This run uses the ASAP7 PDK with modified .lib files. The gates' delay, capacitance and power values were changed, so the results differ from those of the original ASAP7. The other PDK files (.lef, .gds, wire RC) are unchanged.

File: src/rtl/mem_seq_engine.sv
// rtl/mem_seq_engine.sv - memory fill/copy sequencer on a single-port req/gnt bus
// Walks count elements writing a generated pattern or copying src->dst with independent strides.
module mem_seq_engine #(
  parameter int MEM_AW   = 16,
  parameter int MEM_DW   = 32,
  parameter int DIM_BITS = 16
) (
  input  logic                clk,
  input  logic                rst_n,
  input  logic                go,
  input  logic [1:0]          mode,
  input  logic [MEM_AW-1:0]   src_base,
  input  logic [MEM_AW-1:0]   dst_base,
  input  logic [DIM_BITS-1:0] src_stride,
  input  logic [DIM_BITS-1:0] dst_stride,
  input  logic [DIM_BITS-1:0] count,
  input  logic [MEM_DW-1:0]   pattern,
  input  logic                abort,
  output logic                mem_req,
  output logic                mem_write,
  output logic [MEM_AW-1:0]   mem_addr,
  output logic [MEM_DW-1:0]   mem_wdata,
  input  logic                mem_gnt,
  input  logic                mem_rdata_vld,
  input  logic [MEM_DW-1:0]   mem_rdata,
  output logic                busy,
  output logic                done,
  output logic                aborted,
  output logic [DIM_BITS-1:0] xfer_cnt
);

  localparam logic [1:0] MODE_CONST = 2'd0;
  localparam logic [1:0] MODE_INV   = 2'd1;
  localparam logic [1:0] MODE_INC   = 2'd2;
  localparam logic [1:0] MODE_COPY  = 2'd3;
  localparam logic [DIM_BITS-1:0] DIM_ONE = DIM_BITS'(1);

  typedef enum logic [2:0] {
    S_IDLE,
    S_WR_REQ,
    S_RD_REQ,
    S_RD_WAIT,
    S_DONE
  } state_t;

  state_t state, state_d;

  logic [1:0]          mode_q;
  logic [MEM_AW-1:0]   src_addr, dst_addr;
  logic [DIM_BITS-1:0] src_stride_q, dst_stride_q;
  logic [DIM_BITS-1:0] count_q;
  logic [MEM_DW-1:0]   pattern_q;
  logic [DIM_BITS-1:0] idx;
  logic [MEM_DW-1:0]   copy_data;

  logic                start, wr_fire, rd_fire, rd_cap, set_abort;
  logic [DIM_BITS-1:0] idx_inc;
  logic [MEM_DW-1:0]   fill_data;

  assign idx_inc = idx + DIM_ONE;

  // Fill data depends only on latched config and idx, so it is stable across a grant stall.
  always_comb begin
    fill_data = '0;
    case (mode_q)
      MODE_CONST: fill_data = pattern_q;
      MODE_INV:   fill_data = ~(MEM_DW'(idx_inc));
      MODE_INC:   fill_data = pattern_q + MEM_DW'(idx);
      MODE_COPY:  fill_data = copy_data;
      default:    fill_data = '0;
    endcase
  end

  always_comb begin
    state_d   = state;
    start     = 1'b0;
    wr_fire   = 1'b0;
    rd_fire   = 1'b0;
    rd_cap    = 1'b0;
    set_abort = 1'b0;
    mem_req   = 1'b0;
    mem_write = 1'b0;
    mem_addr  = '0;
    mem_wdata = '0;
    busy      = 1'b0;
    done      = 1'b0;
    case (state)
      S_IDLE: begin
        if (go) begin
          start = 1'b1;
          if (count == '0)
            state_d = S_DONE;
          else if (mode == MODE_COPY)
            state_d = S_RD_REQ;
          else
            state_d = S_WR_REQ;
        end
      end
      S_WR_REQ: begin
        busy      = 1'b1;
        mem_req   = 1'b1;
        mem_write = 1'b1;
        mem_addr  = dst_addr;
        mem_wdata = fill_data;
        if (mem_gnt) begin
          wr_fire = 1'b1;
          if (idx_inc == count_q) begin
            state_d = S_DONE;
          end else if (abort) begin
            set_abort = 1'b1;
            state_d   = S_DONE;
          end else if (mode_q == MODE_COPY) begin
            state_d = S_RD_REQ;
          end
        end
      end
      S_RD_REQ: begin
        busy     = 1'b1;
        mem_req  = 1'b1;
        mem_addr = src_addr;
        if (mem_gnt) begin
          rd_fire = 1'b1;
          state_d = S_RD_WAIT;
        end
      end
      // Entered only after the grant edge, so a valid in the grant cycle is never seen here.
      S_RD_WAIT: begin
        busy = 1'b1;
        if (mem_rdata_vld) begin
          rd_cap  = 1'b1;
          state_d = S_WR_REQ;
        end
      end
      S_DONE: begin
        done    = 1'b1;
        state_d = S_IDLE;
      end
      default: state_d = S_IDLE;
    endcase
  end

  always_ff @(posedge clk or negedge rst_n) begin
    if (!rst_n) begin
      state        <= S_IDLE;
      mode_q       <= '0;
      src_addr     <= '0;
      dst_addr     <= '0;
      src_stride_q <= '0;
      dst_stride_q <= '0;
      count_q      <= '0;
      pattern_q    <= '0;
      idx          <= '0;
      copy_data    <= '0;
      xfer_cnt     <= '0;
      aborted      <= 1'b0;
    end else begin
      state <= state_d;
      if (start) begin
        mode_q       <= mode;
        src_addr     <= src_base;
        dst_addr     <= dst_base;
        src_stride_q <= src_stride;
        dst_stride_q <= dst_stride;
        count_q      <= count;
        pattern_q    <= pattern;
        idx          <= '0;
        copy_data    <= '0;
        xfer_cnt     <= '0;
        aborted      <= 1'b0;
      end
      // Address accumulators wrap naturally at 2^MEM_AW.
      if (wr_fire) begin
        idx      <= idx_inc;
        xfer_cnt <= xfer_cnt + DIM_ONE;
        dst_addr <= dst_addr + MEM_AW'(dst_stride_q);
      end
      if (rd_fire)
        src_addr <= src_addr + MEM_AW'(src_stride_q);
      if (rd_cap)
        copy_data <= mem_rdata;
      if (set_abort)
        aborted <= 1'b1;
    end
  end

endmodule

File: config.mk
export PLATFORM = asap7
export DESIGN_NAME = mem_seq_engine
export DESIGN_NICKNAME = d
export VERILOG_FILES = /design/src/rtl/mem_seq_engine.sv
export SDC_FILE = /design/constraint.sdc
export NUM_CORES = 1
export LEC_CHECK = 0
export BC_NLDM_LIB_FILES = /design/modified/asap7sc7p5t_AO_RVT_FF_nldm_211120.lib /design/modified/asap7sc7p5t_INVBUF_RVT_FF_nldm_220122.lib /design/modified/asap7sc7p5t_OA_RVT_FF_nldm_211120.lib /design/modified/asap7sc7p5t_SIMPLE_RVT_FF_nldm_211120.lib /design/modified/asap7sc7p5t_SEQ_RVT_FF_nldm_220123.lib
export BUFFER_PORTS_ARGS = -buffer_cell BUFx2_ASAP7_75t_R
export CORE_MARGIN = 1
export CORE_UTILIZATION = 46
export CORNER = BC
export CTS_CLUSTER_DIAMETER = 30
export DETAILED_ROUTE_END_ITERATION = 8
export PLACE_DENSITY = 0.75
export SLEW_MARGIN = 20
export SYNTH_ARGS = -nofsm -noshare
export SYNTH_HDL_FRONTEND = slang
export SYNTH_SLANG_ARGS = --single-unit
export TNS_END_PERCENT = 20
File: constraint.sdc
# times in ps, capacitances in fF
create_clock -name clk -period 630 [get_ports clk]
set_input_delay 189 -clock clk [delete_from_list [all_inputs] [get_ports clk]]
set_output_delay 189 -clock clk [all_outputs]
set_load 0.5 [all_outputs]
File: asap7_excerpts/config.mk
# Excerpt of asap7/config.mk
# The design's config.mk overrides what is set with ?=.
export DONT_USE_CELLS          = *x1p*_ASAP7* *xp*_ASAP7*
export DONT_USE_CELLS          += SDF* ICG*
export IO_PLACER_H             ?= M4
export IO_PLACER_V             ?= M5
export MIN_ROUTING_LAYER       ?= M2
export MIN_CLK_ROUTING_LAYER   ?= M4
export MAX_ROUTING_LAYER       ?= M7
File: asap7_excerpts/tech.lef
# Excerpt of asap7/lef/asap7_tech_1x_201209.lef
LAYER M1
  TYPE ROUTING ;
  DIRECTION VERTICAL ;
  PITCH 0.036 ;
  WIDTH 0.018 ;
END M1
LAYER M2
  TYPE ROUTING ;
  DIRECTION HORIZONTAL ;
  WIDTH 0.018 ;
  PITCH 0.045 0.036 ;
END M2
LAYER M3
  TYPE ROUTING ;
  DIRECTION VERTICAL ;
  PITCH 0.036 ;
  WIDTH 0.018 ;
END M3
LAYER M4
  TYPE ROUTING ;
  DIRECTION HORIZONTAL ;
  PITCH 0.048 ;
  WIDTH 0.024 ;
END M4
LAYER M5
  TYPE ROUTING ;
  DIRECTION VERTICAL ;
  PITCH 0.048 ;
  WIDTH 0.024 ;
END M5
LAYER M6
  TYPE ROUTING ;
  DIRECTION HORIZONTAL ;
  PITCH 0.064 ;
  WIDTH 0.032 ;
END M6
LAYER M7
  TYPE ROUTING ;
  DIRECTION VERTICAL ;
  PITCH 0.064 ;
  WIDTH 0.032 ;
  TYPE ROUTING ;
  DIRECTION VERTICAL ;
END M7
# Excerpt of asap7/lef/asap7sc7p5t_28_R_1x_220121a.lef
SITE asap7sc7p5t
  CLASS CORE ;
  SIZE 0.054 BY 0.270 ;
END asap7sc7p5t
File: asap7_excerpts/setRC.tcl
# Excerpt of asap7/setRC.tcl
# Resistance in kohm and capacitance in fF, per um of wire. Final timing uses extracted values instead.
set_layer_rc -layer M2 -resistance 4.62311E-02 -capacitance 1.84542E-01
set_layer_rc -layer M3 -resistance 3.63251E-02 -capacitance 1.53955E-01
set_layer_rc -layer M4 -resistance 2.03083E-02 -capacitance 1.89434E-01
set_layer_rc -layer M5 -resistance 1.93005E-02 -capacitance 1.71593E-01
set_layer_rc -layer M6 -resistance 1.18619E-02 -capacitance 1.76146E-01
set_layer_rc -layer M7 -resistance 1.25311E-02 -capacitance 1.47030E-01
set_wire_rc -signal -resistance 3.23151E-02 -capacitance 1.73323E-01
set_wire_rc -clock -resistance 5.13971E-02 -capacitance 1.44549E-01
File: asap7_excerpts/modified/cells.lib
/* modified .lib: these are not the original PDK's values */
/* Excerpt of the modified library that the flow read. It holds, for a selection of cell families,
   the type with the most total area after synthesis of the first run. Some cells of the worst setup
   path after layout of the first run are included. Delay tables are given for some arcs of that
   path, cut to the rows and columns near its slews and loads. Where several tables fit an arc's
   edges, the slowest sets its delay; tables that set no delay on this path are left out. The other
   tables are samples, cut to their first index points. Units and nominal conditions, the same in
   each file, are given once. Other cells, attributes and tables are omitted. */
/* /design/modified/asap7sc7p5t_AO_RVT_FF_nldm_211120.lib (modified) */
library (asap7sc7p5t_AO_RVT_FF_nldm_211120) {
  delay_model : table_lookup;
  capacitive_load_unit (1,ff);
  leakage_power_unit : "1pW";
  time_unit : "1ps";
  voltage_unit : "1V";
  input_threshold_pct_fall : 50;
  input_threshold_pct_rise : 50;
  nom_voltage : 0.77;
  output_threshold_pct_fall : 50;
  output_threshold_pct_rise : 50;
  slew_lower_threshold_pct_fall : 10;
  slew_lower_threshold_pct_rise : 10;
  slew_upper_threshold_pct_fall : 90;
  slew_upper_threshold_pct_rise : 90;
  lu_table_template (delay_template_7x7_x1) {
    variable_1 : input_net_transition;
    variable_2 : total_output_net_capacitance;
  }
  power_lut_template (power_template_7x7_x1) {
    variable_1 : input_transition_time;
    variable_2 : total_output_net_capacitance;
  }
  cell (AO21x1_ASAP7_75t_R) {
    area : 0.08748;
    leakage_power () {
      value : 71.3531;
    }
    pin (Y) {
      direction : output;
      function : "(A1 * A2) + (B)";
      timing () {
        related_pin : "A1";
        timing_sense : positive_unate;
        timing_type : combinational;
        cell_rise (delay_template_7x7_x1) {
          index_1 ("5, 10, 20");
          index_2 ("0.72, 1.44");
          values ( \
            "8.24469, 9.76565", \
            "8.83174, 10.3552", \
            "9.80371, 11.355" \
          );
        }
      }
      internal_power () {
        related_pin : "B";
        when : "(!A1 * !A2)";
        rise_power (power_template_7x7_x1) {
          index_1 ("5, 10");
          index_2 ("0.72, 1.44, 2.88");
          values ( \
            "0.130791, 0.136944, 0.14228", \
            "0.124511, 0.129574, 0.135097" \
          );
        }
      }
    }
    pin (A1) {
      direction : input;
      capacitance : 0.78121;
      rise_capacitance : 0.78121;
      fall_capacitance : 0.770612;
    }
    pin (A2) {
      direction : input;
      capacitance : 0.799058;
      rise_capacitance : 0.799058;
      fall_capacitance : 0.798841;
    }
    pin (B) {
      direction : input;
      capacitance : 0.799423;
      rise_capacitance : 0.789791;
      fall_capacitance : 0.799423;
    }
  }
}
/* /design/modified/asap7sc7p5t_INVBUF_RVT_FF_nldm_220122.lib (modified) */
library (asap7sc7p5t_INVBUF_RVT_FF_nldm_211120) {
  lu_table_template (delay_template_7x7_x1) {
    variable_1 : input_net_transition;
    variable_2 : total_output_net_capacitance;
  }
  power_lut_template (power_template_7x7_x1) {
    variable_1 : input_transition_time;
    variable_2 : total_output_net_capacitance;
  }
  cell (BUFx2_ASAP7_75t_R) {
    area : 0.0729;
    leakage_power () {
      value : 60.885;
    }
    pin (Y) {
      direction : output;
      function : "A";
      timing () {
        related_pin : "A";
        timing_sense : positive_unate;
        timing_type : combinational;
        cell_fall (delay_template_7x7_x1) {
          index_1 ("5, 10");
          index_2 ("1.44, 2.88");
          values ( \
            "10.7161, 12.4844", \
            "12.0264, 13.7961" \
          );
        }
      }
      internal_power () {
        related_pin : "A";
        rise_power (power_template_7x7_x1) {
          index_1 ("5, 10, 20");
          index_2 ("1.44, 2.88, 5.76");
          values ( \
            "0.383022, 0.400501, 0.419053", \
            "0.371557, 0.386777, 0.404438", \
            "0.361823, 0.372456, 0.381917" \
          );
        }
      }
    }
    pin (A) {
      direction : input;
      capacitance : 0.600124;
      rise_capacitance : 0.600124;
      fall_capacitance : 0.599774;
    }
  }
  cell (INVx1_ASAP7_75t_R) {
    area : 0.04374;
    leakage_power () {
      value : 19.5697;
    }
    pin (Y) {
      direction : output;
      function : "!A";
      timing () {
        related_pin : "A";
        timing_sense : negative_unate;
        timing_type : combinational;
        cell_rise (delay_template_7x7_x1) {
          index_1 ("5, 10, 20");
          index_2 ("0.72, 1.44");
          values ( \
            "2.83143, 3.90805", \
            "3.63719, 4.82483", \
            "4.77749, 6.35503" \
          );
        }
      }
    }
    pin (A) {
      direction : input;
      capacitance : 0.758925;
      rise_capacitance : 0.758883;
      fall_capacitance : 0.758925;
    }
  }
}
/* /design/modified/asap7sc7p5t_OA_RVT_FF_nldm_211120.lib (modified) */
library (asap7sc7p5t_OA_RVT_FF_nldm_211120) {
  lu_table_template (delay_template_7x7_x1) {
    variable_1 : input_net_transition;
    variable_2 : total_output_net_capacitance;
  }
  cell (OA211x2_ASAP7_75t_R) {
    area : 0.11664;
    pin (Y) {
      direction : output;
      function : "(A1 * B * C) + (A2 * B * C)";
      timing () {
        related_pin : "B";
        timing_sense : positive_unate;
        timing_type : combinational;
        when : "(A1 * A2 * C)";
        cell_fall (delay_template_7x7_x1) {
          index_1 ("5, 10");
          index_2 ("1.44, 2.88");
          values ( \
            "26.338, 29.3033", \
            "27.9691, 30.931" \
          );
        }
      }
    }
    pin (A1) {
      direction : input;
      capacitance : 0.714339;
      rise_capacitance : 0.708363;
      fall_capacitance : 0.714339;
    }
    pin (A2) {
      direction : input;
      capacitance : 0.752953;
      rise_capacitance : 0.752488;
      fall_capacitance : 0.752953;
    }
    pin (B) {
      direction : input;
      capacitance : 0.576862;
      rise_capacitance : 0.576862;
      fall_capacitance : 0.567984;
    }
    pin (C) {
      direction : input;
      capacitance : 0.590385;
      rise_capacitance : 0.590385;
      fall_capacitance : 0.579667;
    }
  }
  cell (OA21x2_ASAP7_75t_R) {
    area : 0.10206;
    pin (Y) {
      direction : output;
      function : "(A1 * B) + (A2 * B)";
      timing () {
        related_pin : "A2";
        timing_sense : positive_unate;
        timing_type : combinational;
        cell_fall (delay_template_7x7_x1) {
          index_1 ("10, 20");
          index_2 ("1.44, 2.88, 5.76, 11.52");
          values ( \
            "18.8365, 21.3436, 25.5871, 33.0487", \
            "21.9264, 24.4456, 28.6794, 36.1149" \
          );
        }
      }
    }
    pin (A1) {
      direction : input;
      capacitance : 0.816231;
      rise_capacitance : 0.805358;
      fall_capacitance : 0.816231;
    }
    pin (A2) {
      direction : input;
      capacitance : 0.856007;
      rise_capacitance : 0.856007;
      fall_capacitance : 0.855916;
    }
    pin (B) {
      direction : input;
      capacitance : 0.839944;
      rise_capacitance : 0.839944;
      fall_capacitance : 0.830613;
    }
  }
  cell (OAI21x1_ASAP7_75t_R) {
    area : 0.11664;
    leakage_power () {
      value : 74.1754;
    }
    pin (Y) {
      direction : output;
      function : "(!A1 * !A2) + (!B)";
    }
    pin (A1) {
      direction : input;
      capacitance : 1.63576;
      rise_capacitance : 1.63576;
      fall_capacitance : 1.61689;
    }
    pin (A2) {
      direction : input;
      capacitance : 1.42417;
      rise_capacitance : 1.42245;
      fall_capacitance : 1.42417;
    }
    pin (B) {
      direction : input;
      capacitance : 1.82013;
      rise_capacitance : 1.81932;
      fall_capacitance : 1.82013;
    }
  }
}
/* /design/modified/asap7sc7p5t_SIMPLE_RVT_FF_nldm_211120.lib (modified) */
library (asap7sc7p5t_SIMPLE_RVT_FF_nldm_250407) {
  lu_table_template (delay_template_7x7) {
    variable_1 : input_net_transition;
    variable_2 : total_output_net_capacitance;
  }
  cell (AND2x2_ASAP7_75t_R) {
    area : 0.08748;
    cell_leakage_power : 79.5089;
    leakage_power () {
      value : 79.5089;
    }
    pin (Y) {
      direction : output;
      function : "(A * B)";
      timing () {
        related_pin : "A";
        timing_sense : positive_unate;
        timing_type : combinational;
        cell_rise (delay_template_7x7) {
          index_1 ("5, 10");
          index_2 ("1.44, 2.88, 5.76");
          values ( \
            "9.52887, 11.1605, 13.9751", \
            "10.1649, 11.795, 14.6058" \
          );
        }
      }
    }
    pin (A) {
      direction : input;
      capacitance : 0.571182;
      rise_capacitance : 0.571182;
      fall_capacitance : 0.559778;
    }
    pin (B) {
      direction : input;
      capacitance : 0.582781;
      rise_capacitance : 0.5819;
      fall_capacitance : 0.582781;
    }
  }
  cell (MAJx2_ASAP7_75t_R) {
    area : 0.13122;
    cell_leakage_power : 86.049;
    leakage_power () {
      value : 86.049;
    }
    pin (Y) {
      direction : output;
      function : "(A * B) + (A * C) + (B * C)";
      timing () {
        related_pin : "C";
        timing_sense : positive_unate;
        timing_type : combinational;
        when : "(!A * B)";
        cell_fall (delay_template_7x7) {
          index_1 ("10, 20");
          index_2 ("1.44, 2.88, 5.76");
          values ( \
            "12.9163, 14.4928, 17.098", \
            "14.4306, 16.0038, 18.6104" \
          );
        }
      }
    }
    pin (A) {
      direction : input;
      capacitance : 0.765703;
      rise_capacitance : 0.765703;
      fall_capacitance : 0.765348;
    }
    pin (B) {
      direction : input;
      capacitance : 1.45081;
      rise_capacitance : 1.43799;
      fall_capacitance : 1.45081;
    }
    pin (C) {
      direction : input;
      capacitance : 1.24939;
      rise_capacitance : 1.24643;
      fall_capacitance : 1.24939;
    }
  }
  cell (NAND2x1_ASAP7_75t_R) {
    area : 0.08748;
    cell_leakage_power : 49.6555;
    leakage_power () {
      value : 49.6555;
    }
    pin (Y) {
      direction : output;
      function : "(!A) + (!B)";
      timing () {
        related_pin : "A";
        timing_sense : negative_unate;
        timing_type : combinational;
        cell_rise (delay_template_7x7) {
          index_1 ("5, 10, 20");
          index_2 ("0.72, 1.44");
          values ( \
            "5.66111, 7.12276", \
            "6.85761, 8.32799", \
            "8.97484, 10.7244" \
          );
        }
      }
    }
    pin (A) {
      direction : input;
      capacitance : 1.32715;
      rise_capacitance : 1.32715;
      fall_capacitance : 1.28573;
    }
    pin (B) {
      direction : input;
      capacitance : 1.32908;
      rise_capacitance : 1.3271;
      fall_capacitance : 1.32908;
    }
  }
  cell (NOR2x1_ASAP7_75t_R) {
    area : 0.08748;
    cell_leakage_power : 33.0285;
    leakage_power () {
      value : 33.0285;
    }
    pin (Y) {
      direction : output;
      function : "(!A * !B)";
      timing () {
        related_pin : "A";
        timing_sense : negative_unate;
        timing_type : combinational;
        cell_rise (delay_template_7x7) {
          index_1 ("5, 10, 20");
          index_2 ("0.72, 1.44, 2.88");
          values ( \
            "3.70679, 4.73882, 6.75734", \
            "4.37261, 5.43758, 7.4662", \
            "5.2304, 6.50014, 8.75426" \
          );
        }
      }
    }
    pin (A) {
      direction : input;
      capacitance : 1.25286;
      rise_capacitance : 1.21066;
      fall_capacitance : 1.25286;
    }
    pin (B) {
      direction : input;
      capacitance : 1.26982;
      rise_capacitance : 1.26982;
      fall_capacitance : 1.26756;
    }
  }
  cell (OR2x2_ASAP7_75t_R) {
    area : 0.08748;
    cell_leakage_power : 81.1672;
    leakage_power () {
      value : 81.1672;
    }
    pin (Y) {
      direction : output;
      function : "(A) + (B)";
    }
    pin (A) {
      direction : input;
      capacitance : 0.752096;
      rise_capacitance : 0.735579;
      fall_capacitance : 0.752096;
    }
    pin (B) {
      direction : input;
      capacitance : 0.749375;
      rise_capacitance : 0.749375;
      fall_capacitance : 0.748627;
    }
  }
  cell (OR4x1_ASAP7_75t_R) {
    area : 0.10206;
    pin (Y) {
      direction : output;
      function : "(A) + (B) + (C) + (D)";
      timing () {
        related_pin : "B";
        timing_sense : positive_unate;
        timing_type : combinational;
        cell_fall (delay_template_7x7) {
          index_1 ("20, 40");
          index_2 ("1.44, 2.88, 5.76");
          values ( \
            "22.2709, 25.7983, 31.7443", \
            "25.242, 28.8228, 34.8493" \
          );
        }
      }
    }
    pin (A) {
      direction : input;
      capacitance : 0.860578;
      rise_capacitance : 0.860578;
      fall_capacitance : 0.858548;
    }
    pin (B) {
      direction : input;
      capacitance : 0.803875;
      rise_capacitance : 0.788809;
      fall_capacitance : 0.803875;
    }
    pin (C) {
      direction : input;
      capacitance : 0.802158;
      rise_capacitance : 0.785562;
      fall_capacitance : 0.802158;
    }
    pin (D) {
      direction : input;
      capacitance : 0.82588;
      rise_capacitance : 0.807838;
      fall_capacitance : 0.82588;
    }
  }
  cell (TIEHIx1_ASAP7_75t_R) {
    area : 0.04374;
    cell_leakage_power : 0.458368;
    leakage_power () {
      value : 0.458368;
    }
    pin (H) {
      direction : output;
      function : "1";
    }
  }
  cell (XNOR2x2_ASAP7_75t_R) {
    area : 0.16038;
    cell_leakage_power : 117.317;
    leakage_power () {
      value : 117.317;
    }
    pin (Y) {
      direction : output;
      function : "(A * B) + (!A * !B)";
      timing () {
        related_pin : "A";
        timing_sense : non_unate;
        timing_type : combinational;
        cell_rise (delay_template_7x7) {
          index_1 ("5, 10, 20");
          index_2 ("1.44, 2.88");
          values ( \
            "15.1368, 16.792", \
            "15.9802, 17.6394", \
            "17.4564, 19.1134" \
          );
        }
      }
    }
    pin (A) {
      direction : input;
      capacitance : 1.14717;
      rise_capacitance : 1.14038;
      fall_capacitance : 1.14717;
    }
    pin (B) {
      direction : input;
      capacitance : 1.0752;
      rise_capacitance : 1.0752;
      fall_capacitance : 0.97331;
    }
  }
}
/* /design/modified/asap7sc7p5t_SEQ_RVT_FF_nldm_220123.lib (modified) */
library (asap7sc7p5t_SEQ_RVT_FF_nldm_220123) {
  lu_table_template (delay_template_7x7) {
    variable_1 : input_net_transition;
    variable_2 : total_output_net_capacitance;
  }
  power_lut_template (passive_power_template_7x1) {
    variable_1 : input_transition_time;
  }
  cell (DFFASRHQNx1_ASAP7_75t_R) {
    area : 0.37908;
    leakage_power () {
      value : 144.91;
    }
    pin (QN) {
      direction : output;
      function : "IQN";
      timing () {
        related_pin : "CLK";
        timing_sense : non_unate;
        timing_type : rising_edge;
        cell_fall (delay_template_7x7) {
          index_1 ("5, 10, 20");
          index_2 ("11.52, 23.04");
          values ( \
            "46.7517, 64.778", \
            "47.7491, 65.7599", \
            "49.5706, 67.5779" \
          );
        }
      }
    }
    pin (CLK) {
      direction : input;
      capacitance : 0.573593;
      rise_capacitance : 0.573593;
      fall_capacitance : 0.573372;
      internal_power () {
        when : "(!D * !RESETN * !SETN * !QN)";
        rise_power (passive_power_template_7x1) {
          index_1 ("5, 10, 20");
          values ( \
            "0.4683, 0.461524, 0.454961" \
          );
        }
      }
    }
    pin (D) {
      direction : input;
      capacitance : 0.710709;
      rise_capacitance : 0.710709;
      fall_capacitance : 0.707383;
    }
    pin (RESETN) {
      direction : input;
      capacitance : 0.915316;
      rise_capacitance : 0.915316;
      fall_capacitance : 0.912345;
    }
    pin (SETN) {
      direction : input;
      capacitance : 1.32748;
      rise_capacitance : 1.32481;
      fall_capacitance : 1.32748;
    }
    ff (IQN,IQNN) {
      clear : "!SETN";
      clocked_on : "CLK";
      next_state : "!D";
      preset : "!RESETN";
    }
  }
}
(results with the modified .lib)
# Cells and area after synthesis of the first run, for the excerpt's cell types
# synth_cells_by_type
lib_cell	count	area_um2
DFFASRHQNx1	182	68.993
AO21x1	151	13.209
BUFx2	118	8.602
NOR2x1	98	8.573
XNOR2x2	50	8.019
OAI21x1	61	7.115
OA21x2	67	6.838
INVx1	111	4.855
OA211x2	41	4.782
MAJx2	32	4.199
OR2x2	45	3.937
AND2x2	43	3.762
NAND2x1	43	3.762
OR4x1	23	2.347
TIEHIx1	1	0.044
other types (30)	307	39.556
total	1373	188.592

# Slew, load and delay along the final worst setup path of the first run
# With extracted wires. A load is pins plus wire; the timer also models wire resistance, so a delay can differ from the table's value at that load.
# layout_launch
path_kind	flip-flop to output port
launch_clock_arrival_ps	53.3
# layout_path_arcs
lib_cell	arc	edge_in_out	input_wire_delay_ps	in_slew_ps	load_fF	arc_delay_ps	out_arrival_ps
DFFASRHQNx1	CLK -> QN	rise -> fall	0.0	10.3	12.00	48.1	101.4
OA211x2	C -> Y	fall -> fall	0.8	47.0	0.99	41.4	143.7
OR3x1	C -> Y	fall -> fall	0.1	10.7	2.94	20.6	164.4
MAJx2	C -> Y	fall -> fall	0.4	15.0	2.37	14.6	179.3
OA211x2	A1 -> Y	fall -> fall	0.3	7.6	2.12	24.8	204.4
OA21x2	A2 -> Y	fall -> fall	0.3	13.5	3.42	23.0	227.8
OA22x2	A1 -> Y	fall -> fall	0.5	13.9	9.30	30.7	259.0
OR4x1	B -> Y	fall -> fall	2.3	32.3	1.88	25.1	286.4
OR3x1	C -> Y	fall -> fall	0.2	12.6	0.62	15.5	302.2
OA211x2	B -> Y	fall -> fall	0.0	7.1	0.64	25.3	327.5
BUFx2	A -> Y	fall -> fall	0.0	9.4	0.73	11.0	338.6
# layout_path_end
arrival_time_ps	338.6
required_ps	441.0
path_slack_ps	102.4

(results with the modified .lib)
==> results of run 1 <==
[synth_stat cells (3+ instances only)]
cell / n / area, sq um
AND5x1: 3 / 0.350
OA22x2: 8 / 1.17
XNOR2x1: 4 / 0.700
AOI21x1: 9 / 1.05
AO221x1: 23 / 3.35
AO211x2: 4 / 0.933
AND2x2: 43 / 3.76
XNOR2x2: 50 / 8.02
AOI211x1: 3 / 0.525
OR2x2: 45 / 3.94
NOR3x1: 4 / 0.642
AO22x1: 15 / 1.97
BUFx3: 8 / 0.700
NOR2x1: 98 / 8.57
BUFx6f: 4 / 0.583
NAND3x1: 3 / 0.481
OR3x1: 40 / 3.50
OAI21x1: 61 / 7.12
MAJx2: 32 / 4.20
OR5x1: 12 / 1.40
BUFx4: 3 / 0.306
AO21x1: 151 / 13.2
AOI22x1: 6 / 0.875
OAI22x1: 23 / 3.35
AND3x1: 36 / 3.15
AND4x1: 8 / 0.816
XOR2x2: 42 / 6.74
OR4x1: 23 / 2.35
OA222x2: 6 / 1.05
NAND2x1: 43 / 3.76
FAx1: 5 / 1.02
DFFASRHQNx1: 182 / 69.0
BUFx2: 118 / 8.60
OA211x2: 41 / 4.78
INVx1: 111 / 4.86
OA21x2: 67 / 6.84
AO32x1: 28 / 3.27
[worst max path at each step]
| stage | from | endpoint | cells past startpoint |
|---|---|---|---|
| 2_1_floorplan | idx[1]$_DFFE_PN0P_ | mem_wdata[30] | 12 |
| 3_3_place_gp | idx[1]$_DFFE_PN0P_ | mem_wdata[27] | 10 |
| 3_5_place_dp | idx[1]$_DFFE_PN0P_ | mem_wdata[27] | 10 |
| 4_1_cts | idx[1]$_DFFE_PN0P_ | mem_wdata[27] | 10 |
| 5_1_grt | idx[1]$_DFFE_PN0P_ | mem_wdata[27] | 10 |
| 6_report | idx[1]$_DFFE_PN0P_ | mem_wdata[27] | 10 |
[power groups by stage]
stage | registers, mW | logic, mW | clock network (mW)
5_1_grt | 1.34 | 2.29 | 0.486
6_report | 1.32 | 2.22 | 0.465
3_3_place_gp | 1.33 | 2.18 | 0
4_1_cts | 1.32 | 2.20 | 0.473
2_1_floorplan | 1.12 | 2.20 | 0
3_5_place_dp | 1.33 | 2.19 | 0
[critical path, delay by kind of cell, from the launching register on]
family | cells | cell delay [ps]
buffers and inverters | 1 | 11
adder cells (fa/ha/maj) | 1 | 15
AND/OR/NAND/NOR | 3 | 61
flip-flops | 1 | 48
AO/OA/AOI/OAI | 5 | 145
[stage by stage]
step	cell area [sq um]	setup WS [ps]	hold slack [ps]	cells
finish	213	102	29.5	1829
global route	213	90.8	31.2	1829
CTS	212	101	29.5	1827
detailed placement	207	161	29.2	1795
global placement	207	162	28.9	1795
floorplan	197	191	28.2	1554
[cell families after synthesis]
| kind of cell | count (synthesis) |
|---|---|
| flip-flops | 182 |
| AND/OR/NAND/NOR | 358 |
| AO/OA/AOI/OAI | 451 |
| buffers and inverters | 248 |
| XOR/XNOR | 96 |
| other | 1 |
| adder cells (fa/ha/maj) | 37 |
[cell type report]
| cell class | instances | area [sq um] |
|---|---|---|
| Inverter | 112 | 4.91 |
| Clock buffer | 23 | 3.85 |
| Multi-Input combinational cell | 942 | 104 |
| Sequential cell | 182 | 69.0 |
| Clock inverter | 9 | 0.642 |
| Tie cell | 182 | 7.96 |
| Timing Repair Buffer | 231 | 17.7 |
| Fill cell | 2071 | 191 |
| Tap cell | 148 | 4.32 |
[sequential cells by signal (all words and copies together) (netlist names)]
register,flops
src_stride_q,16
src_addr,16
dst_stride_q,16
dst_addr,16
copy_data,32
state,3
pattern_q,32
mode_q,2
idx,16
xfer_cnt,16
aborted,1
count_q,16
[per-layer routing]
metal | global-route usage, % | wire, um
M7 | 0 | 0
M6 | 0 | 0
M4 | 3.87 | 575
M3 | 22.3 | 2250
M2 | 26.1 | 1690
M5 | 3.47 | 152
==> flow_summary.ini, run 1 <==
[status]
status = finished clean

[power_and_ir_drop]
power_density_nw_per_um2 = 18900
power_mw = 4.01
p_int_mw = 2.51
comb_power_share_pct = 55.4
p_sw_share_pct = 37.3
pwr-share-clk_pct = 11.6
leakagePower_nw = 84.3
power.switching_mw = 1.50
ir_worst_vdd_uv = 5480
pwr-share-seq_pct = 33.0

[yosys]
synthDistinctLibCells = 45
synthAdderAreaFrac_pct = 2.77
synthFlopType = DFFASRHQNx1
syn_inst = 1373
synth-xor-area-share_pct = 8.19
yosys.area_share.simple_pct = 17.3
syn_area_sq_um = 189
seq_area_frac_synth_pct = 36.6
yosysWarnings = 1
synth_area_per_cell_sq_um = 0.137
synth-seq-cells = 182
synth_compound_area_share_pct = 26.9
synth_comb_area_leader = compound AO/OA/AOI/OAI gates
synthArstFlopShare_pct = 100

[clocking]
clock_path_buffers = 2
cts_buffers = 17
cts_resized = 0
clk_pin_slew_worst_paths_ps = 11
cts_tree = built
htree_levels = 4
clock_latency_ps = 54
postCtsSetupRepairBufs = 0
hold_buffers = 0
ctsRootBufferMaster = BUFx4
cts.sinks = 182

[timing]
worst_clock_skew_ps = 4.01
slew_violations = 0
hold_viol_final = 0
tightest_slew_ps = 192
setup_viol = 0
min_period_ps = 528
grt_setup_unrepaired = false
slew_headroom_pct = 39.9
max_freq_ghz = 1.90
period_share_pct = 83.7
final.setup.tns_ps = 0

[floorplan]
fp.dieW_um = 22.2
ios = 221
core-area_sq_um = 404
die_h_um = 22.2
start_util_pct = 46.7
fp.dieArea_sq_um = 495
row_count = 74

[global_routing]
grt-ovfl-total = 0
grt_pass1_vias = 12951
grt_max_degree = 82
grt_pass1_wl_mm = 7.11
track_usage_pct = 11.3

[worst_setup_path]
cp.required_ps = 441
crit_slowest_cell = DFFASRHQNx1
path_cells = OA211x2 -> OR3x1 -> MAJx2 -> OA211x2 -> OA21x2 -> OA22x2 -> OR4x1 -> OR3x1 -> OA211x2 -> BUFx2
path_max_fanout = 12
worstReg2RegStart = state[1]$_DFFE_PN0P_
criticalPathCategory = reg -> out
setup.worst_path.end_class = output pin
reg2reg_to = xfer_cnt[15]$_DFFE_PN0P_
rrSetupSlack_ps = 279
cp.arrival_ps = 339
r2r_cells = 10
crit_top_cell = OA211x2
cp_slowest_stage_delay_ps = 48
critPathLaunchType = register

[routing]
first_pass_iters = 4
wire_per_inst_um = 2.55
drtAntennaViolNets = 0
drt_iter0_markers = 403
vias_per_cell = 7.82
drc = 0
drt_wl_total_mm = 4.67
vias = 14294

[hold_path]
hold_end = aborted$_DFFE_PN0P_
hp-class = reg -> reg
hold_start = aborted$_DFFE_PN0P_
holdPathStages = 2

[layout]
num_antenna_cells = 0
drive_gt1_share_pct = 36.1
mostFrequentLayoutCells = BUFx2 (224), DFFASRHQNx1 (182), TIEHIx1 (182)
fin_nets = 1825
area_growth_pct = 12.7
final_common_cell = BUFx2
utilization_pct = 52.7

[place]
place_congestion = 0.590
place_hpwl_mm = 3.49
port_buffers = 220

[job]
maxCapViolCount = 0
(Power assumes the default switching activity.)
==> inputs of run 2 (changes only) <==
--- a/config.mk
+++ b/config.mk
@@ -5,6 +5,7 @@
 export SDC_FILE = /design/constraint.sdc
 export NUM_CORES = 1
 export LEC_CHECK = 0
+export ABC_AREA = 1
 export BC_NLDM_LIB_FILES = /design/modified/asap7sc7p5t_AO_RVT_FF_nldm_211120.lib /design/modified/asap7sc7p5t_INVBUF_RVT_FF_nldm_220122.lib /design/modified/asap7sc7p5t_OA_RVT_FF_nldm_211120.lib /design/modified/asap7sc7p5t_SIMPLE_RVT_FF_nldm_211120.lib /design/modified/asap7sc7p5t_SEQ_RVT_FF_nldm_220123.lib
 export BUFFER_PORTS_ARGS = -buffer_cell BUFx2_ASAP7_75t_R
 export CORE_MARGIN = 1
@@ -12,7 +13,7 @@
 export CORNER = BC
 export CTS_CLUSTER_DIAMETER = 30
 export DETAILED_ROUTE_END_ITERATION = 8
-export PLACE_DENSITY = 0.75
+export PLACE_DENSITY = 0.77
 export SLEW_MARGIN = 20
 export SYNTH_ARGS = -nofsm -noshare
 export SYNTH_HDL_FRONTEND = slang
==> constraint.sdc (replaced) <==
# times in ps, capacitances in fF
create_clock -name clk -period 460 [get_ports clk]
set_input_delay 138 -clock clk [delete_from_list [all_inputs] [get_ports clk]]
set_output_delay 138 -clock clk [all_outputs]
set_load 0.5 [all_outputs]
(results with the modified .lib)
==> flow_summary.ini, run 2 <==
[status]
status = finished clean

[worst_setup_path]
path_max_fanout = 22
criticalPathCategory = reg -> out
cp_slowest_stage_delay_ps = 42
critPathLaunchType = register
setup.worst_path.end_class = output pin
cp.arrival_ps = 255
path_cells = INVx1 -> NOR2x1 -> INVx1 -> OA22x2 -> INVx1 -> AOI21x1 -> OA21x2 -> NOR2x1 -> BUFx2
cp-startpoint = mode_q[1]$_DFFE_PN0P_
crit_top_cell = INVx1
cp.required_ps = 322
crit_slowest_cell = DFFASRHQNx1
worstReg2RegStart = state[0]$_DFFE_PN0P_

[layout]
fin_cells = 2229
fillers = 2284
fin_nets = 2217
num_antenna_cells = 0
drive_gt1_share_pct = 23.9
largest_registers = copy_data (32), pattern_q (32)
mostFrequentLayoutCells = INVx1 (377), NOR2x1 (346), BUFx2 (220)
area_growth_pct = 14.1
final_common_cell = INVx1

[job]
maxCapViolCount = 0

[place]
place_congestion = 0.605
dp_cells = 2197
port_buffers = 220
place_hpwl_mm = 3.83

[floorplan]
die_h_um = 23.2
fp.dieW_um = 23.2
core-area_sq_um = 446
start_util_pct = 46.4
row_count = 78
ios = 221
fp.dieArea_sq_um = 538

[clocking]
cts_resized = 0
ctsRootBufferMaster = BUFx4
clk_pin_slew_worst_paths_ps = 11
clock_latency_ps = 56
hold_buffers = 0
cts_tree = built
cts.sinks = 182
htree_levels = 4
clock_path_buffers = 2
postCtsSetupRepairBufs = 0
cts_buffers = 17

[routing]
wl_m4_um = 535
vias = 15239
wire_per_inst_um = 2.16
vias_per_cell = 6.84
wl_m3_mm = 2.41
first_pass_iters = 4
drt_wl_total_mm = 4.80
m2_length_mm = 1.68
drt_iter0_markers = 319
drc = 0
drtAntennaViolNets = 0

[yosys]
yosysMostFrequentCell = INVx1
synthFlopType = DFFASRHQNx1
synthDistinctLibCells = 42
synth-xor-area-share_pct = 5.83
syn_area_sq_um = 207
synth_top_area_share_pct = 33.4
synth_area_leaders = DFFASRHQNx1 (33%), NOR2x1 (15%), INVx1 (8.0%)
yosysWarnings = 1
synth_top_cell_by_area = DFFASRHQNx1
synth-seq-cells = 182
synthArstFlopShare_pct = 100
synthAdderAreaFrac_pct = 1.00
seq_area_frac_synth_pct = 33.4
syn_inst = 1703
synth_common_cells = INVx1 (377), NOR2x1 (346), DFFASRHQNx1 (182), AO21x1 (143), AOI21x1 (97)
synth_area_per_cell_sq_um = 0.121
yosys.area_share.simple_pct = 24.9
synth_compound_area_share_pct = 23.9
synth_comb_area_leader = simple AND/OR/NAND/NOR gates

[timing]
slew_violations = 0
period_share_pct = 85.4
min_period_ps = 393
final.setup.tns_ps = 0
setup_viol = 0
slew_headroom_pct = 44.2
max_freq_ghz = 2.55
grt_setup_unrepaired = false
worst_clock_skew_ps = 4.11
tightest_slew_ps = 179
hold_viol_final = 0

[global_routing]
track_usage_pct = 11.0
grt_max_degree = 63
grt-ovfl-total = 0
grt_pass1_vias = 14228
grt_pass1_wl_mm = 7.44

[hold_path]
hp-class = reg -> reg
hold_start = copy_data[1]$_DFFE_PN0P_

[power_and_ir_drop]
ir_worst_vdd_uv = 9080
leakagePower_nw = 91.7
power_density_nw_per_um2 = 24500
power_mw = 5.78
## run 2: cell count changes in the layout (fill, tap and decap cells not counted), sizes merged, moves of 24 or more
cell / change
NOR3: +29
OAI21: -57
OR3: -40
OR2: -45
AOI22: +80
XNOR2: -37
NOR2: +259
INV: +270
OA211: -39
MAJ: -24
AOI21: +88
AO32: -26
## run 2: worst max-delay path: cells and delay by family, from the launching register on
family	cells	cell delay, ps
AO/OA/AOI/OAI	3	45
buffers and inverters	4	76
flip-flops	1	42
AND/OR/NAND/NOR	2	31
## run 2: cell type report
class / instances / area [sq um] / share of cell area (%)
Clock inverter: 11 / 1.33 / 0.563
Sequential cell: 182 / 69.0 / 29.3
Tap cell: 156 / 4.55 / 1.93
Clock buffer: 21 / 3.79 / 1.61
Tie cell: 182 / 7.96 / 3.38
Multi-Input combinational cell: 1064 / 115 / 48.8
Inverter: 381 / 16.7 / 7.10
Timing Repair Buffer: 232 / 17.4 / 7.38
## run 2: final timing paths
kind                                          endpoint  slack (ps)  depth (start not counted)
setup / recovery                         mem_wdata[10]          67                          9
hold reg to reg               copy_data[1]$_DFFE_PN0P_          28                          3
max in group asynchronous  dst_stride_q[7]$_DFFE_PN0P_         264                          2
min in group asynchronous    copy_data[21]$_DFFE_PN0P_          97                          1
hold / removal                copy_data[1]$_DFFE_PN0P_          28                          3
setup reg to reg                    idx[1]$_DFFE_PN0P_         218                          8
## run 2: through the flow
stage | setup slack (ps) | util (%) | hold slack, ps | area (sq um)
after floorplan | 164 | - | 26.6 | 215
after global placement | 125 | 51.7 | 27.8 | 231
after detailed placement | 123 | 51.7 | 28.3 | 231
after CTS | 63.4 | 52.9 | 28.4 | 236
after global routing | 52.9 | 52.9 | 29.8 | 236
final | 67.1 | 52.9 | 28.5 | 236
## run 2: logic make-up after synthesis
logic type      after synthesis
xor+xnor                     75
buf+inv                     456
simple gates                542
fa+ha+maj                    13
flops                       182
other cells                   1
compound gates              434
## run 2: power by group
group	internal (mW)	switching, mW	leakage [nW]
clock	0.402	0.273	2.99
sequential	1.27	0.374	15.5
combinational	1.70	1.76	73.2
## run 2: routing by layer
layer	GRT usage [%]	share of wire (%)
M2	23.9	35
M3	22.7	50
M4	3.95	11
M5	3.31	3.7
M6	0	0
M7	0	0
